File: config.mk
export PLATFORM = ihp-sg13g2
export DESIGN_NAME = alu_cmd_sequencer
export DESIGN_NICKNAME = d
export VERILOG_FILES = /design/src/rtl/alu_seq_pkg.sv /design/src/rtl/alu_seq_tx_ser.sv /design/src/rtl/alu_cmd_sequencer.sv
export SDC_FILE = /design/constraint.sdc
export NUM_CORES = 1
export LEC_CHECK = 0
export CAP_MARGIN = 20
export CORE_UTILIZATION = 30
export DETAILED_ROUTE_END_ITERATION = 6
export DONT_BUFFER_PORTS = 1
export GPL_TIMING_DRIVEN = 0
export PLACE_DENSITY_LB_ADDON = 0.25
export SYNTH_ARGS = -nofsm -noshare
export SYNTH_HDL_FRONTEND = slang
export SYNTH_SLANG_ARGS = --single-unit
File: constraint.sdc
create_clock -name clk -period 1 [get_ports clk]
set_input_delay 0.2 -clock clk [delete_from_list [all_inputs] [get_ports clk]]
set_output_delay 0.2 -clock clk [all_outputs]
set_load 0.005 [all_outputs]
File: src/rtl/alu_seq_pkg.sv
// rtl/alu_seq_pkg.sv - shared state encoding and status codes for the ALU command sequencer
package alu_seq_pkg;

    typedef enum logic [2:0] {
        ST_IDLE      = 3'd0,
        ST_GET_A     = 3'd1,
        ST_GET_B     = 3'd2,
        ST_ISSUE     = 3'd3,
        ST_WAIT      = 3'd4,
        ST_SEND_STAT = 3'd5,
        ST_SEND_RES  = 3'd6
    } seq_state_t;

    localparam logic [7:0] STATUS_OK    = 8'h00;
    localparam logic [7:0] STATUS_TMO   = 8'hFF;
    localparam logic [3:0] SYNC_DEFAULT = 4'hA;

endpackage

File: src/rtl/alu_seq_tx_ser.sv
// rtl/alu_seq_tx_ser.sv - response serializer: status byte then 2*WIDTH result, LSB first
module alu_seq_tx_ser
    import alu_seq_pkg::*;
#(
    parameter int WIDTH = 16
)(
    input  logic               clk,
    input  logic               RST,
    input  logic               load,
    input  logic [2*WIDTH-1:0] res_in,
    input  logic [7:0]         stat_in,
    output logic [7:0]         tx_data,
    output logic               tx_valid,
    input  logic               tx_ready,
    output logic               stat_done,
    output logic               res_done
);

    // Index 0 is the status byte, indices 1..NB are result bytes
    localparam int NB = WIDTH / 4;
    localparam int IW = $clog2(NB) + 1;

    logic [2*WIDTH-1:0] res;
    logic [7:0]         status;
    logic [IW-1:0]      idx;
    logic               active;
    logic [7:0]         byte_sel;

    // Capture response on load, advance only on handshake so data holds while stalled
    always_ff @(posedge clk) begin
        if (RST) begin
            res    <= '0;
            status <= STATUS_OK;
            idx    <= '0;
            active <= 1'b0;
        end else if (load) begin
            res    <= res_in;
            status <= stat_in;
            idx    <= '0;
            active <= 1'b1;
        end else if (active && tx_ready) begin
            if (idx == IW'(NB)) begin
                active <= 1'b0;
                idx    <= '0;
            end else begin
                idx <= idx + IW'(1);
            end
        end
    end

    // Select the byte at the current index
    always_comb begin
        byte_sel = status;
        for (int k = 0; k < NB; k++) begin
            if (idx == IW'(k + 1)) byte_sel = res[8*k +: 8];
        end
    end

    assign tx_valid  = active;
    assign tx_data   = active ? byte_sel : 8'h00;
    assign stat_done = active && tx_ready && (idx == '0);
    assign res_done  = active && tx_ready && (idx == IW'(NB));

endmodule

File: src/rtl/alu_cmd_sequencer.sv
// rtl/alu_cmd_sequencer.sv - byte-framed command master driving the ALU and returning its result
module alu_cmd_sequencer
    import alu_seq_pkg::*;
#(
    parameter int         WIDTH   = 16,
    parameter int         TIMEOUT = 15,
    parameter logic [3:0] SYNC    = SYNC_DEFAULT
)(
    input  logic               clk,
    input  logic               RST,
    input  logic [7:0]         RX_DATA,
    input  logic               RX_VALID,
    output logic               RX_READY,
    output logic [WIDTH-1:0]   A,
    output logic [WIDTH-1:0]   B,
    output logic [3:0]         ALU_FUN,
    output logic               Enable,
    input  logic [2*WIDTH-1:0] ALU_OUT,
    input  logic               OUT_VALID,
    output logic [7:0]         TX_DATA,
    output logic               TX_VALID,
    input  logic               TX_READY,
    output logic               BUSY,
    output logic               ERR
);

    localparam int N  = WIDTH / 8;
    localparam int CW = $clog2(2 * N) + 1;
    localparam int TW = $clog2(TIMEOUT) + 1;

    seq_state_t         state, next_state;
    logic [CW-1:0]      cnt;
    logic [TW-1:0]      tmo;
    logic               err_q;
    logic               rx_fire, sync_ok, last_byte, tmo_exp;
    logic               tx_load, stat_done, res_done;
    logic [2*WIDTH-1:0] tx_res_in;
    logic [7:0]         tx_stat_in;

    assign rx_fire   = RX_VALID && RX_READY;
    assign sync_ok   = (RX_DATA[7:4] == SYNC);
    assign last_byte = (cnt == CW'(N - 1));
    assign tmo_exp   = (tmo == TW'(TIMEOUT - 1));
    assign ERR       = err_q;

    // State register
    always_ff @(posedge clk) begin
        if (RST) state <= ST_IDLE;
        else     state <= next_state;
    end

    // Next-state logic; OUT_VALID takes priority over timeout expiry
    always_comb begin
        next_state = state;
        case (state)
            ST_IDLE:      if (rx_fire && sync_ok)   next_state = ST_GET_A;
            ST_GET_A:     if (rx_fire && last_byte) next_state = ST_GET_B;
            ST_GET_B:     if (rx_fire && last_byte) next_state = ST_ISSUE;
            ST_ISSUE:                               next_state = ST_WAIT;
            ST_WAIT:      if (OUT_VALID || tmo_exp) next_state = ST_SEND_STAT;
            ST_SEND_STAT: if (stat_done)            next_state = ST_SEND_RES;
            ST_SEND_RES:  if (res_done)             next_state = ST_IDLE;
            default:                                next_state = ST_IDLE;
        endcase
    end

    // Outputs decoded from state
    always_comb begin
        RX_READY   = (state == ST_IDLE) || (state == ST_GET_A) || (state == ST_GET_B);
        Enable     = (state == ST_ISSUE);
        BUSY       = (state != ST_IDLE);
        tx_load    = (state == ST_WAIT) && (OUT_VALID || tmo_exp);
        tx_res_in  = OUT_VALID ? ALU_OUT : '0;
        tx_stat_in = OUT_VALID ? STATUS_OK : STATUS_TMO;
    end

    // Operand assembly, byte and timeout counters, error pulse
    always_ff @(posedge clk) begin
        if (RST) begin
            A       <= '0;
            B       <= '0;
            ALU_FUN <= '0;
            cnt     <= '0;
            tmo     <= '0;
            err_q   <= 1'b0;
        end else begin
            err_q <= 1'b0;
            case (state)
                ST_IDLE: begin
                    if (rx_fire) begin
                        if (sync_ok) begin
                            ALU_FUN <= RX_DATA[3:0];
                            cnt     <= '0;
                        end else begin
                            err_q <= 1'b1;
                        end
                    end
                end
                ST_GET_A, ST_GET_B: begin
                    if (rx_fire) begin
                        for (int k = 0; k < N; k++) begin
                            if (cnt == CW'(k)) begin
                                if (state == ST_GET_A) A[8*k +: 8] <= RX_DATA;
                                else                   B[8*k +: 8] <= RX_DATA;
                            end
                        end
                        cnt <= last_byte ? '0 : cnt + CW'(1);
                    end
                end
                ST_ISSUE: tmo <= '0;
                ST_WAIT: begin
                    if (!OUT_VALID) begin
                        if (tmo_exp) err_q <= 1'b1;
                        else         tmo   <= tmo + TW'(1);
                    end
                end
                default: ;
            endcase
        end
    end

    alu_seq_tx_ser #(.WIDTH(WIDTH)) u_tx_ser (
        .clk       (clk),
        .RST       (RST),
        .load      (tx_load),
        .res_in    (tx_res_in),
        .stat_in   (tx_stat_in),
        .tx_data   (TX_DATA),
        .tx_valid  (TX_VALID),
        .tx_ready  (TX_READY),
        .stat_done (stat_done),
        .res_done  (res_done)
    );

endmodule

# Word-level counts from Yosys, hierarchy flattened
# Cells that the tools add are included.
# Widths: inputs -> output; s select.
# word_totals
ff_bits,92
out_inout_bits,49
# op_classes
n_eq_ne,24
mux,31
reduce_logical,29
n_bitwise,1
add_sub_neg,3
# op_table
cell,count
$mux 8,6
$mux 3,11
$mux 32,1
$ne 2x2->1 const B,11
$pmux 3 s7,1
$reduce_and 4->1,5
$eq 3x2->1 const B,4
$eq 3x3->1 const B,4
$mux 5,2
$pmux 5 s2,1
$eq 3x1->1 const B,3
$logic_not 3->1,3
$reduce_bool 2->1,4
$logic_and 1x1->1,7
$mux 1,7
$add 3x1->3 const B,2
$pmux 3 s2,1
$reduce_and 3->1,2
$reduce_and 6->1,1
$add 5x1->5 const B,1
$eq 5x4->1 const B,1
$eq 4x4->1 const B,1
$reduce_or 2->1,2
$logic_or 1x1->1,3
4 further kinds,4

# Logic depth before layout (Yosys ltp)
# logic_depth
word_depth,7
depth_mapped,7

# Hierarchy
# Synthesis repeated with hierarchy kept, for this count alone.
# unflattened
cells_unflattened,565
area_unflattened_um2,8893.7
# modules_own_cells
mod,cells_each,n_inst,area_per_inst_um2
alu_cmd_sequencer,308,1,4726.4
alu_seq_tx_ser,257,1,4167.3

# Worst setup path before layout
# No wires, ideal clock.
# synth_path
kind,register to register
start,register state[0]
end,register u_tx_ser.res[0]
setup_ns,0.127
path_stages_with_launch,8
path_slack_ns,-0.069
required_ns,0.873
synth_period_minus_slack_ns,1.069
arrival_ns,0.942
cell_sequence,dfrbpq_1 -> buf_8 -> or2_1 -> buf_4 -> nor4_2 -> buf_8 -> nand2_2 -> o21ai_1
# synth_via
elab_chain_cells,2
# synth_lines
item,line,text
from (decl),alu_cmd_sequencer.sv:31,"seq_state_t state, next_state;"
from (signal assigned),alu_cmd_sequencer.sv:49,else state <= next_state;
$eq 3x3->1,alu_cmd_sequencer.sv:72,tx_load = (state == ST_WAIT) && (OUT_VALID || tmo_exp);
$logic_and 1x1->1,alu_cmd_sequencer.sv:72,
to (signal assigned),alu_seq_tx_ser.sv:37,res <= res_in;
to (decl),alu_seq_tx_ser.sv:23,logic [2*WIDTH-1:0] res;
# Every way passes these cells.
# A chain may end at the register's enable or synchronous reset.

# Worst setup path after layout
# layout_path
start,register u_tx_ser.idx[1]
end,output TX_DATA[0]
# layout_via
elab_chain_cells,6
elab_cells_between_ends,9
cone_classes,4 x eq/ne; 5 x mux
# layout_lines
item,line,text
from (decl),alu_seq_tx_ser.sv:25,logic [IW-1:0] idx;
from (signal assigned),alu_seq_tx_ser.sv:46,idx <= idx + IW'(1);
$eq 3x1->1,alu_seq_tx_ser.sv:55,if (idx == IW'(k + 1)) byte_sel = res[8*k +: 8];
$mux 8 (3 in a row),alu_seq_tx_ser.sv:55,
$mux 8 *,alu_seq_tx_ser.sv:55,
$mux 8 *,alu_seq_tx_ser.sv:60,assign tx_data = active ? byte_sel : 8'h00;
to (decl),alu_cmd_sequencer.sv:20,"output logic [7:0] TX_DATA,"
# Every way passes the cells marked *; elsewhere a longest branch is shown, timed or not.

==> impl_metrics.yaml <==
drt:
  vias_per_cell: 5.66
  drt-total-wl_mm: 20.4
  drt_iter0_markers: 144
  drc_errors: 0
  wire_per_inst_um: 28.0
  vias: 4112
  drtAntennaViolNets: 0
  dr.pass1.iters: 5
floorplanning:
  die_h_um: 201
  nWellTaps: 0
  pin_count: 94
  floorplan.rows: 43
  start_util_pct: 30.8
  dieArea_mm2: 0.0405
  coreArea_mm2: 0.0269
  die_w_um: 201
flow_run:
  max_cap_viol_count: 0
setup_path:
  crit_fanout: 8
  startpoint_type: "flip-flop"
  rrSetupSlack_ns: -0.25
  arrival_ns: 1.08
  cp.required_ns: 0.80
  endpoint_kind: "output port"
  cp_slowest_cell: "dfrbpq_2"
  crit_chain: "buf_8, nor2b_2, buf_8, nand2_2, a21o_1, a21oi_2"
  slowest_delay_ns: 0.21
  crit_path_frequent_cell: "buf_8"
  worstSetupPathType: "flip-flop to output port"
sta:
  drv_fanout: 1
  slew_headroom_pct: 89.8
  clock.fmax_mhz: 779
  rsz0062_at_grt: "true"
  max_slew.worst_pin.slew_ns: 0.256
  fin_ws_ns: -0.284
  setup_viol_count_final: 89
  slew_viol_final: 0
  hold_violations: 0
  fin_skew_ns: 0.0135
  post-route-period-util_pct: 128
  fin_setup_tns_ns: -12.39
  period_needed_ns: 1.28
logic_synthesis:
  synthDistinctLibCells: 31
  ys_seq_area_share_pct: 50.3
  yosys.area.top_type: "dfrbpq_1"
  synth.avg_cell_area_um2: 16.2
  synth.top_cell.area_share_pct: 50.3
  synth_area_mm2: 0.00829
  synth_seq_cells: 85
  yosys_warnings: 1
  synth.area.top_cells: "dfrbpq_1 (50%), nand2_1 (7.1%), a21oi_1 (6.8%)"
  synthCells: 510
power:
  power_density_mw_per_mm2: 696
  p_sw_w: 0.00129
  leakagePower_nw: 1020
  power.internal_w: 0.00721
  ir_drop_uv: 26300
  power_frac_comb_pct: 3.9
  p_seq_share_pct: 54.3
  switching_share_pct: 15.2
  p_total_w: 0.00850
  clockPowerShare_pct: 41.8
cells_and_area:
  fin_util_pct: 45.3
  diodes: 0
  fin_nets: 763
  drive_gt1_share_pct: 34.4
  stdcell_area_mm2: 0.0122
  syn_to_final_growth_pct: 47.3
grt:
  first_global_vias: 4123
  grt_antenna_before_repair: 0
  grt-ovfl-total: 0
  grt_pass1_wl_mm: 29.5
  grt_max_degree: 17
  track_usage_pct: 6.63
clock_tree:
  htreeDepth: 4
  path_clk_slew_ns: 0.03
  clock-root-buffer: "buf_8"
  clock-sinks: 85
  clock_latency_ns: 0.31
  cts_tree: "built"
  cts_buffers: 17
  clockBufferDepth: 2
place:
  place_congestion: 0.510
  place.port_buffers: 0
  dp_slack_ns: -0.725
  postPlaceCellArea_mm2: 0.00908
  post-dp-hpwl_mm: 14.3
min_path:
  hp-class: "primary input to flip-flop"
run_status:
  status: "finished, violations left"
  violations: "max-fanout violations, negative setup slack"
[repair_timing]
action,CTS,global route
setup buffers,43,19
gates resized for setup,143,91
endpoints found under the setup margin,95,96
hold buffers,38,5
pin swaps,64,51
hold endpoints to repair,54,6
[metal layers]
layer   routed length, µm  vias to the layer above  share of wire (%)  track usage, %
Metal5                  0                        -                  0               0
Metal4                431                        0                2.1               0
Metal3               9000                       86                 44            10.4
Metal2              10900                     1896                 54            16.8
Metal1                  -                     2130                  -               -
[power by group through the flow]
stage          clock network [W]  logic, W  registers (W)
3_3_place_gp                   0  0.000143        0.00466
5_1_grt                  0.00373  0.000356        0.00461
2_1_floorplan                  0  0.000119        0.00466
4_1_cts                  0.00360  0.000284        0.00462
6_report                 0.00355  0.000331        0.00462
3_5_place_dp                   0  0.000154        0.00466
[cell families after synthesis]
family / Yosys count / synth area share [%]
simple gates: 222 / 24.2
buf+inv: 55 / 6.81
mux: 15 / 3.28
other cells: 1 / 0.0876
flops: 85 / 50.3
compound gates: 129 / 14.8
xor+xnor: 3 / 0.526
[metrics by stage]
| stage | instances | hold slack [ns] |
|---|---|---|
| CTS | 713 | 0.000111 |
| finish | 727 | 0.0113 |
| global route | 727 | 0.0171 |
| global placement | 594 | 0.288 |
| floorplan | 594 | 0.275 |
| detailed placement | 619 | 0.292 |
[worst paths after layout]
| path | endpoint | startpoint | cells after the start |
|---|---|---|---|
| worst min register to register | u_tx_ser.res[5] | u_tx_ser.res[5] | 2 |
| worst min-delay path | u_tx_ser.res[14] | ALU_OUT[14] | 2 |
| worst max register to register | u_tx_ser.res[9] | state[2] | 10 |
| worst max-delay path | TX_DATA[0] | u_tx_ser.idx[1] | 6 |
[Yosys cell counts]
master / count
a22oi_1: 3
nor3_1: 9
a21o_1: 10
nand3b_1: 2
buf_8: 8
inv_1: 9
nor4_2: 5
nor4_1: 2
a21oi_1: 62
mux2_1: 15
dfrbpq_1: 85
buf_1: 24
nand2_2: 30
nand4_1: 6
and4_1: 2
buf_4: 5
nand2_1: 81
and2_1: 6
inv_2: 1
nand2b_1: 39
or4_1: 2
buf_2: 8
or2_1: 4
xnor2_1: 1
nor2b_1: 14
o21ai_1: 51
a221oi_1: 3
xor2_1: 2
nand3_1: 8
nor2_1: 12
tiehi: 1
[worst max-delay path, delay by kind of cell (launching register included)]
family	cells	cell delay (ns)
buffers and inverters	2	0.19
DFF	1	0.21
and+or+nand+nor	2	0.17
AOI/OAI and AO/OA	2	0.23
[cells in the final DEF, fill, tap and decap left out, types with 8 or more instances in the layout]
master / count
inv_1: 17
buf_8: 25
nand2b_1: 38
nand3_1: 8
buf_2: 19
dfrbpq_1: 83
buf_4: 12
tiehi: 85
buf_1: 41
a21oi_2: 45
nand2_1: 23
dlygate4sd3_1: 43
o21ai_1: 51
mux2_1: 15
nand2_2: 88
buf_16: 27
a21o_1: 10
a21oi_1: 17
[registers in the layout (all words and copies together), names as in the netlist]
signal             count
A                     16
ERR                    1
tmo                    5
u_tx_ser.idx           3
u_tx_ser.res          32
u_tx_ser.status        1
ALU_FUN                4
state                  3
B                     16
u_tx_ser.tx_valid      1
cnt                    3
[cell type report]
class | count | area (µm²)
tie cells | 85 | 617
plain buffers | 32 | 490
repair buffers | 118 | 1920
clock inverters | 11 | 59.9
multi-input cells | 369 | 4120
inverters | 10 | 76.2
clock buffers | 17 | 749
fillers | 1555 | 14700
flip-flops and latches | 85 | 4170
Note: power is estimated with default switching activity, not from simulation.
